Note: the PDK is modified. The flow below ran on IHP SG13G2 with a modified .lib file, in which the cells' delays, pin capacitances and power were randomly rescaled. The results are therefore not those of the original IHP SG13G2. The other PDK files (.lef, .gds, wire RC) are unchanged.

[src/rtl/types_pkg.sv]
// Shared types and constants for the CHIP-8 program-counter sequencer.
// Latency: n/a (declarations only).
// Backpressure: n/a.
package types;

    typedef logic        [15:0] u16;
    typedef logic signed [15:0] i16;

    // Sticky stack fault code reported by the sequencer
    typedef enum logic [1:0] {
        NONE = 2'b00,
        OVF  = 2'b01,
        UNF  = 2'b10
    } pc_fault_e;

    // Fault FSM: RUN executes requests, HALT freezes the PC until reset
    typedef enum logic {
        RUN  = 1'b0,
        HALT = 1'b1
    } seq_state_e;

    // Low memory holds the font sprites followed by the legacy stack area;
    // programs start right after both.
    localparam int FONT_BYTES         = 80;
    localparam int LEGACY_STACK_BYTES = 32;
    localparam int DEFAULT_RESET_PC   = FONT_BYTES + LEGACY_STACK_BYTES;

endpackage

[src/rtl/return_stack.sv]
// Return-address stack: register array with push/pop, combinational top, depth, full/empty.
// Latency: push/pop take effect at the next edge; top and depth are read combinationally.
// Backpressure: none; push when full overwrites the top entry, pop when empty is ignored.
module return_stack #(
    parameter int  STACK_DEPTH = 16,
    parameter int  PC_W        = 16,
    localparam int DEPTH_W     = $clog2(STACK_DEPTH + 1),
    localparam int IDX_W       = (STACK_DEPTH > 1) ? $clog2(STACK_DEPTH) : 1
) (
    input  logic               clk,
    input  logic               rst,
    input  logic               push_i,
    input  logic               pop_i,
    input  logic [PC_W-1:0]    push_dat_i,
    output logic [PC_W-1:0]    top_o,
    output logic [DEPTH_W-1:0] depth_o,
    output logic               full_o,
    output logic               empty_o
);

    logic [PC_W-1:0]    mem_q [STACK_DEPTH];
    logic [DEPTH_W-1:0] depth_q, depth_d;
    logic [IDX_W-1:0]   wr_idx, rd_idx;

    assign full_o  = (depth_q == DEPTH_W'(STACK_DEPTH));
    assign empty_o = (depth_q == '0);

    // A push on a full stack lands on the last slot instead of growing
    assign wr_idx  = full_o ? IDX_W'(STACK_DEPTH - 1) : IDX_W'(depth_q);
    assign rd_idx  = IDX_W'(depth_q - 1'b1);
    assign top_o   = mem_q[rd_idx];
    assign depth_o = depth_q;

    // Depth saturates at both ends
    always_comb begin
        depth_d = depth_q;
        if (push_i && !full_o) begin
            depth_d = depth_q + 1'b1;
        end else if (pop_i && !empty_o) begin
            depth_d = depth_q - 1'b1;
        end
    end

    // Depth register; entries themselves need no reset
    always_ff @(posedge clk) begin
        if (rst) begin
            depth_q <= '0;
        end else begin
            depth_q <= depth_d;
        end
    end

    // Entry storage
    always_ff @(posedge clk) begin
        if (push_i) begin
            mem_q[wr_idx] <= push_dat_i;
        end
    end

endmodule

[src/rtl/pc_sequencer.sv]
// CHIP-8 program counter: advance, skip, branch, relative offset, call/return with stack.
// Latency: one cycle from sampled request to program_counter/stack_depth.
// Backpressure: stalled holds advance/skip only; PC_SEQ_STACK_FAULT_EN adds a sticky fault halt.
module pc_sequencer
    import types::*;
#(
    parameter int  PC_W        = 16,
    parameter int  RESET_PC    = DEFAULT_RESET_PC,
    parameter int  STACK_DEPTH = 16,
    parameter int  INSTR_BYTES = 2,
    localparam int DEPTH_W     = $clog2(STACK_DEPTH + 1)
) (
    input  logic               clk,
    input  logic               rst,
    input  logic               stalled,
    input  logic               branching,
    input  logic [PC_W-1:0]    branch,
    input  logic               offsetting,
    input  logic [PC_W-1:0]    offset,
    input  logic               calling,
    input  logic               returning,
    input  logic               skipping,
    output logic [PC_W-1:0]    program_counter,
    output logic [DEPTH_W-1:0] stack_depth,
    output logic               fault,
    output logic [1:0]         fault_code
);

    localparam logic [PC_W-1:0] INC    = PC_W'(INSTR_BYTES);
    localparam logic [PC_W-1:0] INC2   = PC_W'(2 * INSTR_BYTES);
    localparam logic [PC_W-1:0] RST_PC = PC_W'(RESET_PC);

    logic [PC_W-1:0] pc_q, pc_d;
    logic            halt, fault_hit;
    logic            do_branch, do_call, do_ret, do_off, do_skip, do_adv;
    logic            stk_push, stk_pop, stk_full, stk_empty;
    logic [PC_W-1:0] stk_top;

    // One-hot priority decode: only the winning request may act
    assign do_branch = !halt && branching;
    assign do_call   = !halt && !branching && calling;
    assign do_ret    = !halt && !branching && !calling && returning;
    assign do_off    = !halt && !branching && !calling && !returning && offsetting;
    assign do_skip   = !halt && !branching && !calling && !returning && !offsetting
                       && skipping && !stalled;
    assign do_adv    = !halt && !branching && !calling && !returning && !offsetting
                       && !skipping && !stalled;

`ifdef PC_SEQ_STACK_FAULT_EN
    seq_state_e state_q, state_d;
    pc_fault_e  code_q, code_d;
    logic       ovf, unf;

    assign halt      = (state_q == HALT);
    assign ovf       = do_call && stk_full;
    assign unf       = do_ret && stk_empty;
    assign fault_hit = ovf || unf;

    // Fault state register
    always_ff @(posedge clk) begin
        if (rst) begin
            state_q <= RUN;
            code_q  <= NONE;
        end else begin
            state_q <= state_d;
            code_q  <= code_d;
        end
    end

    // First stack fault latches its code and halts until reset
    always_comb begin
        state_d = state_q;
        code_d  = code_q;
        case (state_q)
            RUN: begin
                if (fault_hit) begin
                    state_d = HALT;
                    code_d  = ovf ? OVF : UNF;
                end
            end
            HALT: state_d = HALT;
        endcase
    end

    assign fault      = halt;
    assign fault_code = code_q;
`else
    logic unused_full;

    assign halt        = 1'b0;
    assign fault_hit   = 1'b0;
    assign fault       = 1'b0;
    assign fault_code  = NONE;
    assign unused_full = stk_full;
`endif

    // A faulting call/return leaves the stack untouched
    assign stk_push = do_call && !fault_hit;
    assign stk_pop  = do_ret && !fault_hit;

    return_stack #(
        .STACK_DEPTH (STACK_DEPTH),
        .PC_W        (PC_W)
    ) u_stack (
        .clk        (clk),
        .rst        (rst),
        .push_i     (stk_push),
        .pop_i      (stk_pop),
        .push_dat_i (pc_q + INC),
        .top_o      (stk_top),
        .depth_o    (stack_depth),
        .full_o     (stk_full),
        .empty_o    (stk_empty)
    );

    // Next-PC selection; all arithmetic wraps at PC_W bits
    always_comb begin
        pc_d = pc_q;
        if (fault_hit) begin
            pc_d = pc_q;
        end else if (do_branch || do_call) begin
            pc_d = branch;
        end else if (do_ret) begin
            pc_d = stk_empty ? RST_PC : stk_top;
        end else if (do_off) begin
            pc_d = pc_q + INC + offset;
        end else if (do_skip) begin
            pc_d = pc_q + INC2;
        end else if (do_adv) begin
            pc_d = pc_q + INC;
        end
    end

    // PC register
    always_ff @(posedge clk) begin
        if (rst) begin
            pc_q <= RST_PC;
        end else begin
            pc_q <= pc_d;
        end
    end

    assign program_counter = pc_q;

endmodule

[config.mk]
export PLATFORM = ihp-sg13g2
export DESIGN_NAME = pc_sequencer
export DESIGN_NICKNAME = d
export VERILOG_FILES = /design/src/rtl/types_pkg.sv /design/src/rtl/return_stack.sv /design/src/rtl/pc_sequencer.sv
export SDC_FILE = /design/constraint.sdc
export NUM_CORES = 1
export LEC_CHECK = 0
export ABC_AREA = 1
export BUFFER_PORTS_ARGS = -buffer_cell sg13g2_buf_2
export CAP_MARGIN = 30
export CORE_MARGIN = 18
export CORE_UTILIZATION = 40
export DETAILED_ROUTE_END_ITERATION = 10
export LIB_FILES = /design/modified/sg13g2_stdcell_typ_1p20V_25C.lib
export PLACE_DENSITY = 0.67
export REMOVE_ABC_BUFFERS = 1
export SYNTH_ARGS = -nofsm -noshare
export SYNTH_HDL_FRONTEND = slang
export SYNTH_SLANG_ARGS = --single-unit
[constraint.sdc]
create_clock -name clk -period 3.4 [get_ports clk]
set_clock_uncertainty 0.15 [all_clocks]
set_input_delay 0.34 -clock clk [delete_from_list [all_inputs] [get_ports clk]]
set_output_delay 0.34 -clock clk [all_outputs]
set_load 0.01 [all_outputs]
[ihp-sg13g2_excerpts/config.mk]
# Excerpt of ihp-sg13g2/config.mk
# The design's config.mk overrides what is set with ?=.
export DONT_USE_CELLS += \
sg13g2_lgcp_1 \
sg13g2_sighold \
sg13g2_slgcp_1 \
sg13g2_dfrbp_2
export MIN_ROUTING_LAYER    ?= Metal2
export MAX_ROUTING_LAYER    ?= Metal5
[ihp-sg13g2_excerpts/tech.lef]
# Excerpt of ihp-sg13g2/lef/sg13g2_tech.lef
LAYER Metal1
  TYPE ROUTING ;
  DIRECTION HORIZONTAL ;
  PITCH 0.42 ;
  WIDTH 0.16 ;
END Metal1
LAYER Metal2
  TYPE ROUTING ;
  DIRECTION VERTICAL ;
  PITCH 0.48 ;
  WIDTH 0.20 ;
END Metal2
LAYER Metal3
  TYPE ROUTING ;
  DIRECTION HORIZONTAL ;
  PITCH 0.42 ;
  WIDTH 0.20 ;
END Metal3
LAYER Metal4
  TYPE ROUTING ;
  DIRECTION VERTICAL ;
  PITCH 0.48 ;
  WIDTH 0.20 ;
END Metal4
LAYER Metal5
  TYPE ROUTING ;
  DIRECTION HORIZONTAL ;
  PITCH 0.42 ;
  WIDTH 0.20 ;
END Metal5
# Excerpt of ihp-sg13g2/lef/sg13g2_stdcell.lef
SITE CoreSite
  CLASS CORE ;
  SIZE 0.48 BY 3.78 ;
END CoreSite
[ihp-sg13g2_excerpts/setRC.tcl]
# Excerpt of ihp-sg13g2/setRC.tcl
# kohm/um and pF/um, for estimates until the routed wires are extracted.
set_layer_rc -layer Metal2 -resistance 2.53519E-03 -capacitance 1.69121E-04
set_layer_rc -layer Metal3 -resistance 1.54329E-03 -capacitance 1.82832E-04
set_layer_rc -layer Metal4 -resistance 6.31424E-04 -capacitance 1.66454E-04
set_layer_rc -layer Metal5 -resistance 6.84051E-04 -capacitance 8.57431E-05
set_wire_rc -signal -resistance 2.07259E-03 -capacitance 1.73072E-04
set_wire_rc -clock -resistance 2.48603E-03 -capacitance 1.44812E-04
[ihp-sg13g2_excerpts/modified/cells.lib]
/* Modified .lib (not the original IHP SG13G2 values) */
/* An excerpt, not the whole library; the values are the modified ones that the flow read. Cells:
   for some kinds of gate, the type with the most instances after synthesis of run 1. It also covers
   part of the worst setup path after layout of run 1. Delay tables are given for some arcs of that
   path, cut to the rows and columns near its slews and loads. The other tables are samples, cut to
   their first index points. Everything else is left out. */
/* /design/modified/sg13g2_stdcell_typ_1p20V_25C.lib (modified) */
library (sg13g2_stdcell_typ_1p20V_25C) {
  delay_model : table_lookup;
  capacitive_load_unit (1,pf);
  leakage_power_unit : "1pW";
  time_unit : "1ns";
  voltage_unit : "1V";
  nom_voltage : 1.2;
  power_lut_template (POWER_7x7ds1) {
    variable_1 : input_transition_time;
    variable_2 : total_output_net_capacitance;
  }
  lu_table_template (TIMING_DELAY_7x7ds1) {
    variable_1 : input_net_transition;
    variable_2 : total_output_net_capacitance;
  }
  power_lut_template (passive_POWER_7x1ds1) {
    variable_1 : input_transition_time;
  }
  cell (sg13g2_a21oi_1) {
    area : 9.072;
    cell_leakage_power : 162.557;
    pin (Y) {
      direction : "output";
      function : "!((A1*A2)+B1)";
      timing () {
        related_pin : "A1";
        timing_sense : negative_unate;
        timing_type : combinational;
        cell_rise (TIMING_DELAY_7x7ds1) {
          index_1 ("0.0186, 0.0966");
          index_2 ("0.001, 0.0234, 0.039");
          values ( \
            "0.041281, 0.157259, 0.236488", \
            "0.0639301, 0.185823, 0.265425" \
          );
        }
      }
      internal_power () {
        related_pin : "B1";
        rise_power (POWER_7x7ds1) {
          index_1 ("0.0186, 0.0966");
          index_2 ("0.001, 0.0234, 0.039");
          values ( \
            "0.00218273, 0.00261823, 0.00257806", \
            "0.00212488, 0.00237601, 0.00242276" \
          );
        }
      }
    }
    pin (A1) {
      direction : "input";
      capacitance : 0.00280295;
      rise_capacitance : 0.00277691;
      fall_capacitance : 0.00282899;
    }
    pin (A2) {
      direction : "input";
      capacitance : 0.00283603;
      rise_capacitance : 0.00287911;
      fall_capacitance : 0.00279294;
    }
    pin (B1) {
      direction : "input";
      capacitance : 0.00267681;
      rise_capacitance : 0.00274238;
      fall_capacitance : 0.00261124;
    }
  }
  cell (sg13g2_and2_1) {
    area : 9.072;
    cell_leakage_power : 149.995;
    pin (X) {
      direction : "output";
      function : "(A*B)";
      timing () {
        related_pin : "A";
        timing_sense : positive_unate;
        timing_type : combinational;
        cell_rise (TIMING_DELAY_7x7ds1) {
          index_1 ("0.0186, 0.0966");
          index_2 ("0.001, 0.0234");
          values ( \
            "0.0716013, 0.145889", \
            "0.106366, 0.181705" \
          );
        }
      }
    }
    pin (A) {
      direction : "input";
      capacitance : 0.00320363;
      rise_capacitance : 0.00320591;
      fall_capacitance : 0.00320133;
    }
    pin (B) {
      direction : "input";
      capacitance : 0.00319551;
      rise_capacitance : 0.00326277;
      fall_capacitance : 0.00312825;
    }
  }
  cell (sg13g2_buf_1) {
    area : 7.2576;
    cell_leakage_power : 140.103;
    pin (X) {
      direction : "output";
      function : "A";
      timing () {
        related_pin : "A";
        timing_sense : positive_unate;
        timing_type : combinational;
        cell_rise (TIMING_DELAY_7x7ds1) {
          index_1 ("0.174, 0.3294");
          index_2 ("0.039, 0.0648");
          values ( \
            "0.180048, 0.240474", \
            "0.206796, 0.266949" \
          );
        }
      }
    }
    pin (A) {
      direction : "input";
      capacitance : 0.00262553;
      rise_capacitance : 0.00265957;
      fall_capacitance : 0.0025915;
    }
  }
  cell (sg13g2_dfrbpq_1) {
    area : 48.9888;
    cell_leakage_power : 750.459;
    pin (Q) {
      direction : "output";
      function : "IQ";
      timing () {
        related_pin : "CLK";
        timing_sense : non_unate;
        timing_type : rising_edge;
        cell_rise (TIMING_DELAY_7x7ds1) {
          index_1 ("0.0186, 0.0966");
          index_2 ("0.0648, 0.108, 0.18");
          values ( \
            "0.360314, 0.488224, 0.701343", \
            "0.400871, 0.528866, 0.742121" \
          );
        }
      }
    }
    pin (CLK) {
      direction : "input";
      capacitance : 0.00387755;
      rise_capacitance : 0.00415709;
      fall_capacitance : 0.00355142;
      internal_power () {
        rise_power (passive_POWER_7x1ds1) {
          index_1 ("0.0186, 0.0966");
          values ( \
            "0.00938978, 0.00906142" \
          );
        }
      }
    }
    pin (D) {
      direction : "input";
      capacitance : 0.00198747;
      rise_capacitance : 0.00197334;
      fall_capacitance : 0.00200161;
    }
    pin (RESET_B) {
      direction : "input";
      capacitance : 0.00712132;
      rise_capacitance : 0.00713523;
      fall_capacitance : 0.00710973;
    }
    ff (IQ,IQN) {
      clear : "RESET_B'";
      clocked_on : "CLK";
      next_state : "D";
    }
  }
  cell (sg13g2_inv_1) {
    area : 5.4432;
    cell_leakage_power : 85.0543;
    pin (Y) {
      direction : "output";
      function : "!(A)";
    }
    pin (A) {
      direction : "input";
      capacitance : 0.00352696;
      rise_capacitance : 0.00359062;
      fall_capacitance : 0.00346332;
    }
  }
  cell (sg13g2_inv_2) {
    area : 7.2576;
    pin (Y) {
      direction : "output";
      function : "!(A)";
      timing () {
        related_pin : "A";
        timing_sense : negative_unate;
        timing_type : combinational;
        cell_fall (TIMING_DELAY_7x7ds1) {
          index_1 ("0.174, 0.3294");
          index_2 ("0.001, 0.0468, 0.078");
          values ( \
            "0.0343698, 0.120952, 0.15649", \
            "0.0431462, 0.161501, 0.20721" \
          );
        }
      }
    }
    pin (A) {
      direction : "input";
      capacitance : 0.0069801;
      rise_capacitance : 0.00710497;
      fall_capacitance : 0.00685522;
    }
  }
  cell (sg13g2_mux2_1) {
    area : 18.144;
    cell_leakage_power : 431.093;
    pin (X) {
      direction : "output";
      function : "(!S*A0)+(S*A1)";
      timing () {
        related_pin : "A0";
        timing_sense : positive_unate;
        timing_type : combinational;
        cell_rise (TIMING_DELAY_7x7ds1) {
          index_1 ("0.0186, 0.0966");
          index_2 ("0.001, 0.0234, 0.039");
          values ( \
            "0.0583219, 0.110455, 0.143224", \
            "0.0845385, 0.136917, 0.169757" \
          );
        }
      }
    }
    pin (A0) {
      direction : "input";
      capacitance : 0.00364252;
      rise_capacitance : 0.00369814;
      fall_capacitance : 0.00358688;
    }
    pin (A1) {
      direction : "input";
      capacitance : 0.00377884;
      rise_capacitance : 0.00383424;
      fall_capacitance : 0.00372344;
    }
    pin (S) {
      direction : "input";
      capacitance : 0.00661591;
      rise_capacitance : 0.00667653;
      fall_capacitance : 0.00655528;
    }
  }
  cell (sg13g2_nand2_1) {
    area : 7.2576;
    cell_leakage_power : 112.931;
    pin (Y) {
      direction : "output";
      function : "!(A*B)";
      timing () {
        related_pin : "A";
        timing_sense : negative_unate;
        timing_type : combinational;
        cell_rise (TIMING_DELAY_7x7ds1) {
          index_1 ("0.0186, 0.0966, 0.174");
          index_2 ("0.001, 0.0234");
          values ( \
            "0.0258985, 0.0990207", \
            "0.0498244, 0.147645", \
            "0.0617644, 0.186171" \
          );
        }
      }
    }
    pin (A) {
      direction : "input";
      capacitance : 0.00317452;
      rise_capacitance : 0.0032204;
      fall_capacitance : 0.00312864;
    }
    pin (B) {
      direction : "input";
      capacitance : 0.00327593;
      rise_capacitance : 0.00340563;
      fall_capacitance : 0.00314622;
    }
  }
  cell (sg13g2_nor2_1) {
    area : 7.2576;
    cell_leakage_power : 121.068;
    pin (Y) {
      direction : "output";
      function : "!(A+B)";
      timing () {
        related_pin : "B";
        timing_sense : negative_unate;
        timing_type : combinational;
        cell_rise (TIMING_DELAY_7x7ds1) {
          index_1 ("0.0186, 0.0966");
          index_2 ("0.001, 0.0234, 0.039");
          values ( \
            "0.0233928, 0.110803, 0.170265", \
            "0.0384901, 0.134104, 0.193631" \
          );
        }
      }
      internal_power () {
        related_pin : "B";
        rise_power (POWER_7x7ds1) {
          index_1 ("0.0186, 0.0966, 0.174");
          index_2 ("0.001, 0.0234, 0.039");
          values ( \
            "0.00193233, 0.00229375, 0.00229592", \
            "0.00186016, 0.00207464, 0.00210536", \
            "0.00199346, 0.0020555, 0.00207197" \
          );
        }
      }
    }
    pin (A) {
      direction : "input";
      capacitance : 0.00349678;
      rise_capacitance : 0.00346401;
      fall_capacitance : 0.00352956;
    }
    pin (B) {
      direction : "input";
      capacitance : 0.00335692;
      rise_capacitance : 0.00344169;
      fall_capacitance : 0.00327214;
    }
  }
  cell (sg13g2_nor3_1) {
    area : 9.072;
    pin (Y) {
      direction : "output";
      function : "!(A+B+C)";
      timing () {
        related_pin : "C";
        timing_sense : negative_unate;
        timing_type : combinational;
        cell_rise (TIMING_DELAY_7x7ds1) {
          index_1 ("0.0186, 0.0966");
          index_2 ("0.001, 0.0234");
          values ( \
            "0.0362802, 0.168896", \
            "0.0527525, 0.188311" \
          );
        }
      }
    }
    pin (A) {
      direction : "input";
      capacitance : 0.00346263;
      rise_capacitance : 0.00341565;
      fall_capacitance : 0.00350959;
    }
    pin (B) {
      direction : "input";
      capacitance : 0.0034756;
      rise_capacitance : 0.00346455;
      fall_capacitance : 0.00348666;
    }
    pin (C) {
      direction : "input";
      capacitance : 0.00333357;
      rise_capacitance : 0.00342261;
      fall_capacitance : 0.00324454;
    }
  }
  cell (sg13g2_nor3_2) {
    area : 16.3296;
    pin (Y) {
      direction : "output";
      function : "!(A+B+C)";
      timing () {
        related_pin : "C";
        timing_sense : negative_unate;
        timing_type : combinational;
        cell_rise (TIMING_DELAY_7x7ds1) {
          index_1 ("0.0186, 0.0966, 0.174");
          index_2 ("0.001, 0.0468, 0.078");
          values ( \
            "0.0305566, 0.167327, 0.257901", \
            "0.0458881, 0.186674, 0.277721", \
            "0.0553021, 0.206876, 0.297885" \
          );
        }
      }
    }
    pin (A) {
      direction : "input";
      capacitance : 0.00662364;
      rise_capacitance : 0.006548;
      fall_capacitance : 0.00669929;
    }
    pin (B) {
      direction : "input";
      capacitance : 0.00661457;
      rise_capacitance : 0.00661267;
      fall_capacitance : 0.00661646;
    }
    pin (C) {
      direction : "input";
      capacitance : 0.00640763;
      rise_capacitance : 0.00660462;
      fall_capacitance : 0.00621062;
    }
  }
  cell (sg13g2_o21ai_1) {
    area : 9.072;
    cell_leakage_power : 135.505;
    pin (Y) {
      direction : "output";
      function : "!((A1+A2)*B1)";
      timing () {
        related_pin : "A1";
        timing_sense : negative_unate;
        timing_type : combinational;
        cell_rise (TIMING_DELAY_7x7ds1) {
          index_1 ("0.0186, 0.0966");
          index_2 ("0.001, 0.0234");
          values ( \
            "0.0748625, 0.250462", \
            "0.10679, 0.286756" \
          );
        }
      }
    }
    pin (A1) {
      direction : "input";
      capacitance : 0.00424815;
      rise_capacitance : 0.00436487;
      fall_capacitance : 0.00413144;
    }
    pin (A2) {
      direction : "input";
      capacitance : 0.00420916;
      rise_capacitance : 0.0044447;
      fall_capacitance : 0.00397361;
    }
    pin (B1) {
      direction : "input";
      capacitance : 0.00404413;
      rise_capacitance : 0.00415752;
      fall_capacitance : 0.00393075;
    }
  }
  cell (sg13g2_tiehi) {
    area : 7.2576;
    cell_leakage_power : 77.8086;
    pin (L_HI) {
      direction : "output";
      function : "1";
    }
  }
  cell (sg13g2_xnor2_1) {
    area : 14.5152;
    cell_leakage_power : 317.47;
    pin (Y) {
      direction : "output";
      function : "!(A^B)";
      timing () {
        related_pin : "A";
        timing_sense : non_unate;
        timing_type : combinational;
        cell_rise (TIMING_DELAY_7x7ds1) {
          index_1 ("0.0186, 0.0966, 0.174");
          index_2 ("0.001, 0.0234, 0.039");
          values ( \
            "0.0603797, 0.206921, 0.306745", \
            "0.090951, 0.242627, 0.342856", \
            "0.109942, 0.273467, 0.374562" \
          );
        }
      }
    }
    pin (A) {
      direction : "input";
      capacitance : 0.00635262;
      rise_capacitance : 0.00639013;
      fall_capacitance : 0.00631512;
    }
    pin (B) {
      direction : "input";
      capacitance : 0.00574979;
      rise_capacitance : 0.00577386;
      fall_capacitance : 0.00572572;
    }
  }
}
(results with the modified .lib)
# == Use of the excerpt's cells after synthesis of run 1 ==
# synth_cells_by_type
cell,count,total_area_um2
nor2_1,387,2808.7
a21oi_1,295,2676.2
dfrbpq_1,277,13569.9
inv_1,117,636.9
buf_1,114,827.4
nor3_1,75,680.4
mux2_1,29,526.2
nor3_2,14,228.6
and2_1,10,90.7
nand2_1,9,65.3
inv_2,8,58.1
xnor2_1,7,101.6
o21ai_1,3,27.2
tiehi,1,7.3
types not in the excerpt (15),280,3085.7
total,1626,25390.1

# == Slew, load and delay along the final worst setup path of run 1 ==
# Extracted parasitics: loads include the wires, and delays are computed at the effective capacitance, not at the whole load.
# layout_launch
path_kind,flip-flop to flip-flop
launch_clock_arrival_ns,0.2618
# layout_arcs
cell,arc,edges,input_wire_delay_ns,input_transition_ns,load_pF,cell_delay_ns
dfrbpq_1,CLK -> Q,rise -> rise,0.0000,0.0228,0.0648,0.3614
buf_1,A -> X,rise -> rise,0.0001,0.2846,0.0624,0.2528
inv_2,A -> Y,rise -> fall,0.0016,0.2171,0.0345,0.1059
nor2_2,A -> Y,fall -> rise,0.0008,0.0849,0.0197,0.0791
nor2_1,B -> Y,rise -> fall,0.0003,0.0685,0.0118,0.0450
nor2_2,A -> Y,fall -> rise,0.0001,0.0341,0.0309,0.0883
nor2_1,B -> Y,rise -> fall,0.0001,0.0939,0.0151,0.0594
nor2_2,B -> Y,fall -> rise,0.0001,0.0446,0.0162,0.0575
nor2b_1,B_N -> Y,rise -> rise,0.0002,0.0561,0.0117,0.0996
nor2b_1,A -> Y,rise -> fall,0.0001,0.0750,0.0040,0.0308
nor2b_1,A -> Y,fall -> rise,0.0000,0.0199,0.0077,0.0500
nor2b_1,A -> Y,rise -> fall,0.0000,0.0525,0.0204,0.0560
[5 not listed],--,--,--,--,--,--
nor2b_1,A -> Y,rise -> fall,0.0003,0.0934,0.0126,0.0538
nor3_2,C -> Y,fall -> rise,0.0000,0.0391,0.0145,0.0751
nor2b_1,A -> Y,rise -> fall,0.0003,0.0813,0.0125,0.0499
nor3_2,C -> Y,fall -> rise,0.0001,0.0371,0.0126,0.0690
nor2b_2,A -> Y,rise -> fall,0.0001,0.0738,0.0123,0.0344
nor2_2,B -> Y,fall -> rise,0.0001,0.0236,0.0050,0.0295
nor2_1,B -> Y,rise -> fall,0.0000,0.0264,0.0040,0.0206
nor3_1,C -> Y,fall -> rise,0.0000,0.0214,0.0051,0.0610
nor2b_1,A -> Y,rise -> fall,0.0000,0.0709,0.0040,0.0298
nor2_1,B -> Y,fall -> rise,0.0000,0.0193,0.0104,0.0600
nor2b_1,A -> Y,rise -> fall,0.0002,0.0727,0.0041,0.0305
nor2b_1,A -> Y,fall -> rise,0.0000,0.0198,0.0025,0.0292
# layout_capture
arrival_ns,2.3658
required_time_ns,3.3836
path_slack_ns,1.0179

(results with the modified .lib)
==> results of run 1 <==
[cells in the mapped netlist, types with 12 or more instances]
| cell | count | share of area [%] |
|---|---|---|
| nor3_1 | 75 | 2.7 |
| a221oi_1 | 35 | 2.0 |
| nor2b_1 | 64 | 2.3 |
| mux2_1 | 29 | 2.1 |
| inv_1 | 117 | 2.5 |
| nor3_2 | 14 | 0.90 |
| a22oi_1 | 113 | 4.8 |
| nor4_1 | 12 | 0.51 |
| dfrbpq_1 | 277 | 53 |
| nor2_2 | 25 | 1.1 |
| nor2_1 | 387 | 11 |
| buf_1 | 114 | 3.3 |
| a21oi_1 | 295 | 11 |
[metrics by stage]
stage               hold slack, ps  total power, uW
global placement               128             6870
finish                         109             9500
floorplan                      119             6310
detailed placement             129             6930
global route                  80.6             9920
CTS                           81.8             9510
[final cells by class]
cell class | instances | area (sq um) | share of cell area (%)
timing repair buffer | 219 | 1700 | 5.63
clock buffer | 49 | 2030 | 6.70
sequential | 277 | 13600 | 44.8
clock inverter | 1 | 10.9 | 0.0360
tie | 280 | 2030 | 6.71
inverter | 126 | 706 | 2.33
multi-input combinational | 1102 | 10200 | 33.8
[sequential cells by signal, summed over array words and instances, names as in the netlist]
register,flops
u_stack.mem_q,256
u_stack.depth_o,5
program_counter,16
[cell families after synthesis]
kind of cell / count (synthesis) / share of synthesized area [%]
simple gates: 617 / 20.1
compound gates: 447 / 17.5
flops: 277 / 53.4
buf+inv: 245 / 6.26
mux: 29 / 2.07
xor+xnor: 9 / 0.515
other cells: 2 / 0.0572
[per-layer routing]
layer   vias to the layer above  share of wire (%)  GRT usage, %  routed length [um]
Metal1                     6304                  -             -                   -
Metal2                     5639                 51          21.5               29100
Metal4                        2                3.7         0.203                2120
Metal5                        -              0.034             0                  19
Metal3                      293                 45          14.6               25400
[worst max-delay path, delay by kind of cell (launching register included)]
kind | cells | cell delay, ps
AND/OR/NAND/NOR | 25 | 1330
flip-flops | 1 | 360
buffers and inverters | 3 | 400
[power groups by stage]
stage | Combinational [uW] | Sequential (uW) | Clock, uW
floorplan | 1110 | 5190 | 0
global placement | 1580 | 5290 | 0
detailed placement | 1620 | 5310 | 0
CTS | 1630 | 5290 | 2590
global route | 1850 | 5360 | 2700
finish | 1640 | 5290 | 2570
[path summary, 6_finish.rpt]
check | start | to
worst min register to register | u_stack.mem_q[0][12]$_DFFE_PP_ | u_stack.mem_q[0][12]$_DFFE_PP_
worst max register to register | program_counter[1]$_SDFFE_PP0P_ | program_counter[14]$_SDFFE_PP0P_
worst min-delay path | rst | program_counter[1]$_SDFFE_PP0P_
worst max-delay path | program_counter[1]$_SDFFE_PP0P_ | program_counter[14]$_SDFFE_PP0P_
==> flow_metrics.py, run 1 <==
metrics = {
    "timing": {
        "hold_violations": 0,
        "grt_setup_unrepaired": "false",
        "maxSlewViolCount": 0,
        "post-route-worst-setup-slack_ps": 1020,
        "finalCriticalPeriod_ps": 2380,
        "setup_viol": 0,
        "fin_crit_sh_pct": 70.1,
        "fanout_violations": 0,
        "relSlewSlack_pct": 86.1,
        "finalSetupTns_ps": 0,
        "worst_pin_slew_ps": 349,
        "fmax_mhz": 420,
    },
    "setup_path": {
        "r2r_cells": 28,
        "reg2reg_slack_ps": 1020,
        "critPathMaxStageDelay_ps": 360,
        "cpMaxStageDelayCell": "dfrbpq_1",
        "critPathMostFrequentCell": "nor2b_1",
        "required_ps": 3380,
        "end_kind": "flop",
        "crit_arrival_ps": 2370,
        "crit_type": "reg -> reg",
        "crit_path_start_kind": "flop",
        "cp_max_fo": 8,
    },
    "yosys": {
        "ys_seq_elements": 277,
        "synth-main-ff-cell": "dfrbpq_1",
        "syn_area_sq_um": 25400,
        "syn_avg_cell_area_sq_um": 15.6,
        "syn_inst": 1626,
        "seq_area_frac_synth_pct": 53.4,
        "ys_warn_count": 1,
        "synth_cell_types": 29,
    },
    "global_routing": {
        "grt.total_usage_pct": 8.90,
        "grt_overflow": 0,
        "grt_pass1_wl_mm": 86.8,
        "grt_antenna_before_repair": 0,
        "grt_pass1_vias": 12500,
        "grt_max_degree": 9,
    },
    "clocking": {
        "cts-root-buf": "buf_8",
        "htreeDepth": 3,
        "cts_setup_buffers": 0,
        "cts_resized": 0,
        "cts_inserted_buffers": 44,
        "cts_tree": "done",
        "clockBufferDepth": 3,
        "clk_pin_slew_ps": 20,
        "clkSinkCount": 277,
        "cts_hold_buffers": 0,
        "clk_latency_ps": 260,
    },
    "cells_and_area": {
        "drive_gt1_share_pct": 8.52,
        "antenna_cells": 0,
        "n_fill_cell": 3738,
        "utilization_pct": 48.2,
        "layout.cells.non_filler": 2054,
        "syn_to_final_growth_pct": 19.2,
        "layout_commonest_cell": "nor2_1",
        "final_area_sq_um": 30300,
        "final_net_count": 2090,
        "layout_common_cells": "nor2_1 (387), a21oi_1 (295), dfrbpq_1 (277), tiehi (277), buf_1 (156)",
    },
    "pwr": {
        "seqPwrFrac_pct": 55.7,
        "cellInternalPower_uw": 6920,
        "vdd_ir_drop_max_v": 0.00410,
        "swShare_pct": 27.2,
        "p_per_area_nw_per_um2": 314,
        "clkPwrFrac_pct": 27.1,
        "leakagePower_uw": 2.92,
        "p_switching_uw": 2580,
        "comb_power_share_pct": 17.3,
    },
    "detailed_routing": {
        "viasPerCell": 5.96,
        "postRouteAntennaNets": 0,
        "routed_wl_mm": 56.6,
        "route.detailed.drc": 0,
        "vias": 12200,
        "first_iter_violations": 697,
        "routedWlPerCell_um": 27.6,
        "dr.pass1.iters": 5,
    },
    "die": {
        "io_pins": 64,
        "tap_cells": 0,
        "fp.dieArea_sq_um": 82900,
        "initial_core_util_pct": 40.5,
        "core_area_sq_um": 62700,
        "fp.dieH_um": 288,
        "die_w_um": 288,
        "row_count": 66,
    },
    "place": {
        "hpwl_mm": 44.8,
        "place_ws_ps": 1030,
        "place_congestion": 0.485,
        "dp.cells": 2004,
        "placed_area_sq_um": 28200,
        "portBuffers": 60,
    },
    "hold_path": {
        "hold_path_depth": 2,
        "hold_path.class": "in -> reg",
    },
    "status": {
        "status": "completed",
    },
    "flow_run": {
        "maxCapViolCount": 0,
    },
}
Note: power is estimated with default switching activity, not from simulation.
==> run 2: changes to the inputs <==
Clock period 3.4 ns to 2.35 ns, I/O delays scaled along.
(results with the modified .lib)
==> run 2 against run 1 <==
Against the previous run:
- fmax increased by 15%
- combinational power up 46%
- clock power is 46% higher
- total power up 45%
- first-iteration DRC count increased by 8.9%
- hold slack lost 58 ps
- non-clock buffer count increased by 32
- sequential share of layout area down 0.53 points
- routed wire length increased by 0.72%
- clock-buffer cell count unchanged
- flip-flop and latch count stayed put
- worst setup slack lost 740 ps
- highest routed layer is now Metal4
==> flow_metrics.py, run 2 (synthesis results as in run 1) <==
metrics = {
    "global_routing": {
        "grt.total_usage_pct": 8.98,
        "grt_overflow": 0,
        "grt_max_degree": 9,
        "grt_antenna_before_repair": 0,
        "grt_pass1_wl_mm": 87.0,
        "grt_pass1_vias": 12400,
    },
    "timing": {
        "relSlewSlack_pct": 85.0,
        "hold_violations": 0,
        "finalCriticalPeriod_ps": 2070,
        "maxSlewViolCount": 0,
        "fanout_violations": 0,
        "setup_viol": 0,
        "fin_crit_sh_pct": 88.0,
        "hold-worst-slack_ps": 50.9,
        "worst_pin_slew_ps": 377,
        "fmax_mhz": 484,
        "grt_setup_unrepaired": "false",
    },
    "cells_and_area": {
        "layout_common_cells": "nor2_1 (387), a21oi_1 (295), dfrbpq_1 (277), tiehi (277), buf_1 (164)",
        "n_fill_cell": 3704,
        "drive_gt1_share_pct": 9.49,
        "syn_to_final_growth_pct": 20.6,
        "antenna_cells": 0,
        "regMostFlops": "u_stack.mem_q",
        "final_area_sq_um": 30600,
        "utilization_pct": 48.8,
        "largest_reg_flops": 256,
        "layout_commonest_cell": "nor2_1",
        "final_net_count": 2122,
    },
    "setup_path": {
        "crit_start": "program_counter[8]$_SDFFE_PP0P_",
        "required_ps": 2340,
        "worstSetupEndpoint": "program_counter[15]$_SDFFE_PP0P_",
        "crit_path_start_kind": "flop",
        "cpMaxStageDelayCell": "dfrbpq_1",
        "crit_type": "reg -> reg",
        "r2r_cells": 22,
        "path_cells": "inv_1, nor3_1, inv_1, nor2_2, nand3_1, nor2_1, nand2_2, xnor2_1, nor2_1, nor2_1, nor2b_2, nor2_1, inv_1, nor3_2, nor2b_2, nor2_2, nor2b_1, nor3_2, nor2b_1, nor2b_2, nor2b_2, nor2b_2",
        "cp_max_fo": 6,
        "reg2reg_slack_ps": 280,
        "end_kind": "flop",
        "crit_arrival_ps": 2060,
        "rr_endpoint": "program_counter[15]$_SDFFE_PP0P_",
        "rr_startpoint": "program_counter[8]$_SDFFE_PP0P_",
        "critPathMostFrequentCell": "nor2b_2",
        "critPathMaxStageDelay_ps": 230,
    },
    "detailed_routing": {
        "first_iter_violations": 759,
        "vias": 12500,
        "routedWlPerCell_um": 27.3,
        "routed_wl_mm": 57.0,
        "route.detailed.drc": 0,
        "postRouteAntennaNets": 0,
        "viasPerCell": 5.98,
        "dr.pass1.iters": 5,
    },
    "clocking": {
        "clk_pin_slew_ps": 20,
        "cts_tree": "done",
        "clk_latency_ps": 270,
        "cts_hold_buffers": 1,
        "clkSinkCount": 277,
        "htreeDepth": 3,
        "clockBufferDepth": 3,
        "cts_inserted_buffers": 44,
        "cts-root-buf": "buf_8",
        "cts_setup_buffers": 0,
        "cts_resized": 0,
    },
    "die": {
        "fp.dieH_um": 288,
        "io_pins": 64,
        "core_area_sq_um": 62700,
        "fp.dieArea_sq_um": 82900,
        "initial_core_util_pct": 40.5,
        "die_w_um": 288,
        "row_count": 66,
        "tap_cells": 0,
    },
    "place": {
        "placed_area_sq_um": 28600,
        "hpwl_mm": 44.6,
        "portBuffers": 60,
        "place_congestion": 0.480,
    },
    "hold_path": {
        "hold_path.class": "in -> reg",
    },
    "status": {
        "status": "completed",
    },
    "pwr": {
        "p_per_area_nw_per_um2": 450,
        "vdd_ir_drop_max_v": 0.0140,
        "leakagePower_uw": 2.90,
    },
    "flow_run": {
        "maxCapViolCount": 0,
    },
}
## run 2: per-layer routing
metal   GRT usage [%]  vias to the layer above  share of wire, %  routed length [um]
Metal3           14.4                      314                44               25300
Metal1              -                     6378                 -                   -
Metal2           22.1                     5781                52               29600
Metal4          0.161                        0               3.8                2190
Metal5              0                        -                 0                   0
## run 2: power breakdown
group / internal (uW) / switching [uW] / total, uW
combinational: 892 / 1500 / 2390
clock: 2010 / 1720 / 3740
sequential: 7120 / 531 / 7650
## run 2: final cells by class
class | instances | area, sq um | area share, %
Timing Repair Buffer | 251 | 2060 | 6.74
Clock inverter | 1 | 10.9 | 0.0355
Inverter | 126 | 706 | 2.30
Clock buffer | 49 | 2030 | 6.62
Sequential cell | 277 | 13600 | 44.3
Multi-Input combinational cell | 1102 | 10200 | 33.4
Tie cell | 280 | 2030 | 6.63
## run 2: how the worst min path moves through the flow
stage	start	to	cells past startpoint
after floorplan	u_stack.mem_q[0][0]$_DFFE_PP_	u_stack.mem_q[0][0]$_DFFE_PP_	2
after global placement	u_stack.mem_q[14][12]$_DFFE_PP_	u_stack.mem_q[14][12]$_DFFE_PP_	2
after detailed placement	u_stack.mem_q[2][12]$_DFFE_PP_	u_stack.mem_q[2][12]$_DFFE_PP_	2
after CTS	branch[1]	program_counter[1]$_SDFFE_PP0P_	5
after global routing	branch[1]	program_counter[1]$_SDFFE_PP0P_	5
final	returning	program_counter[15]$_SDFFE_PP0P_	5
## run 2: per-stage QoR
stage	instances	total power, uW	setup TNS [ps]	worst slack [ps]
after floorplan	1785	9120	-11680	-367
after global placement	2035	9950	0	305
after detailed placement	2035	10000	0	288
after CTS	2086	13800	0	275
after global routing	2086	14400	0	43.2
final	2086	13800	0	282
## run 2: worst max-delay path, delay by kind of cell (launching register included)
family / cells / cell delay (ps)
xor gates and xnor gates: 1 / 130
buffers and inverters: 3 / 220
DFF: 1 / 230
and+or+nand+nor: 18 / 1220
==> run 3: changes to the inputs <==
Clock period 2.35 ns to 2.12 ns, I/O delays scaled along.
(results with the modified .lib)
==> run 3 against run 2 <==
Against the previous run:
- sequential power is 11% higher
- total power is 11% higher
- clock power is 10% higher
- core utilization grew 0.48 points
- flip-flop and latch count did not move
- cell count increased by 1.3%
- combinational power up 13%
- register-to-register slack worse by 140 ps
- via count rose by 1.7%
- fmax grew 4.4%
- sequential share of layout area decreased by 0.42 points
- global-route usage increased by 0.29 points
- critical endpoint is now u_stack.mem_q[1][14]$_DFFE_PP_
==> flow_metrics.py, run 3 (synthesis results as in run 1) <==
metrics = {
    "timing": {
        "finalCriticalPeriod_ps": 1980,
        "hold-worst-slack_ps": 29.5,
        "grt_setup_unrepaired": "false",
        "finalSetupTns_ps": 0,
        "fmax_mhz": 505,
        "fin_crit_sh_pct": 93.4,
        "worst_pin_slew_ps": 412,
        "relSlewSlack_pct": 83.6,
        "fanout_violations": 0,
        "setup_viol": 0,
        "hold_violations": 0,
        "maxSlewViolCount": 0,
    },
    "pwr": {
        "p_per_area_nw_per_um2": 496,
        "leakagePower_uw": 2.89,
        "vdd_ir_drop_max_v": 0.0105,
    },
    "setup_path": {
        "end_kind": "flop",
        "cp_max_fo": 8,
        "crit_type": "reg -> reg",
        "crit_path_start_kind": "flop",
        "crit_arrival_ps": 1950,
        "rr_startpoint": "program_counter[7]$_SDFFE_PP0P_",
        "crit_start": "program_counter[7]$_SDFFE_PP0P_",
        "reg2reg_slack_ps": 140,
        "required_ps": 2090,
    },
    "detailed_routing": {
        "dr.pass1.iters": 5,
        "vias": 12700,
        "first_iter_violations": 822,
        "route.detailed.drc": 0,
        "wl_metal4_mm": 2.65,
        "routed.top_layer": "Metal4",
        "metal2_length_mm": 30.2,
        "viasPerCell": 6.00,
        "postRouteAntennaNets": 0,
        "routed_wl_mm": 59.0,
        "metal3_wirelength_mm": 26.1,
        "routedWlPerCell_um": 27.9,
    },
    "cells_and_area": {
        "multiInputGateArea_sq_um": 10200,
        "regArea_sq_um": 13600,
        "largest_reg_flops": 256,
        "regMostFlops": "u_stack.mem_q",
        "final_net_count": 2149,
        "layout_common_cells": "nor2_1 (386), a21oi_1 (295), tiehi (277), dfrbpq_1 (275), buf_1 (174)",
        "layout_commonest_cell": "nor2_1",
        "syn_to_final_growth_pct": 21.8,
        "antenna_cells": 0,
        "n_fill_cell": 3673,
        "drive_gt1_share_pct": 10.3,
    },
    "clocking": {
        "cts_inserted_buffers": 44,
        "cts_tree": "done",
        "clkSinkCount": 277,
        "htreeDepth": 3,
        "clk_latency_ps": 270,
        "clockBufferDepth": 3,
        "cts-root-buf": "buf_8",
        "clk_pin_slew_ps": 20,
    },
    "die": {
        "fp.dieArea_sq_um": 82900,
        "fp.dieH_um": 288,
        "io_pins": 64,
        "initial_core_util_pct": 40.5,
        "tap_cells": 0,
        "die_w_um": 288,
        "core_area_sq_um": 62700,
        "row_count": 66,
    },
    "global_routing": {
        "grt_antenna_before_repair": 0,
        "grt_overflow": 0,
        "grt_max_degree": 9,
        "grt.total_usage_pct": 9.27,
        "grt_pass1_wl_mm": 89.7,
        "grt_pass1_vias": 12700,
    },
    "hold_path": {
        "holdCritStartpoint": "returning",
        "hold_path.class": "in -> reg",
    },
    "flow_run": {
        "maxCapViolCount": 0,
    },
    "place": {
        "place_congestion": 0.497,
        "hpwl_mm": 46.2,
        "portBuffers": 60,
    },
    "status": {
        "status": "completed",
    },
}
run 3: changes by cell type in the layout (fill, tap and decap cells not counted), sizes merged:
| cell | change |
|---|---|
| buf | +26 |
| dlygate4sd3 | +1 |
run 3: power by group:
part / internal (uW) / switching, uW
Sequential: 7890 / 589
Combinational: 996 / 1720
Clock: 2230 / 1900
run 3: repair_timing:
item	CTS	global route
hold endpoints to repair	5	0
hold buffers	2	0
resized for setup	0	4
setup buffers	0	6
endpoints found under the setup margin	0	14
run 3: worst paths after layout:
check | end | cells after the start
setup / recovery | u_stack.mem_q[1][14]$_DFFE_PP_ | 14
hold / removal | program_counter[15]$_SDFFE_PP0P_ | 5
setup reg to reg | u_stack.mem_q[1][14]$_DFFE_PP_ | 14
hold reg to reg | u_stack.mem_q[6][8]$_DFFE_PP_ | 2
run 3: metal layers:
metal / global-route usage [%] / up-vias
Metal4: 0.228 / 0
Metal3: 14.9 / 382
Metal5: 0 / -
Metal2: 22.7 / 5865
Metal1: - / 6434
run 3: layout make-up:
type                    count  share of cell area, %
flip-flops and latches    277                   43.9
multi-input cells        1102                   33.1
repair buffers            278                   7.60
tie cells                 280                   6.57
clock buffers              49                   6.55
inverters                 126                   2.28
clock inverters             1                 0.0352
run 3: metrics by stage:
step                      power (uW)  std cells  utilization [%]  worst slack, ps  instance area (sq um)
final                          15300       2113             49.3              140                  30900
after global routing           16000       2113             49.3             5.08                  30900
after CTS                      15300       2107             49.2              112                  30900
after detailed placement       11200       2055             45.9              122                  28800
after global placement         11100       2055             45.9              152                  28800
after floorplan                10100       1785                -             -597                  26500
run 3: critical path: stages (launching register included):
cell and delay (ps):
dfrbpq_1 250, inv_2 90, nor3_1 80, inv_1 70
nor2_2 70, nand3_1 170, nor2_2 100, nand2_2 80
nor2_1 60, xnor2_1 120, nor2_1 60, nor2_2 90
buf_1 140, buf_1 200, a21oi_1 110
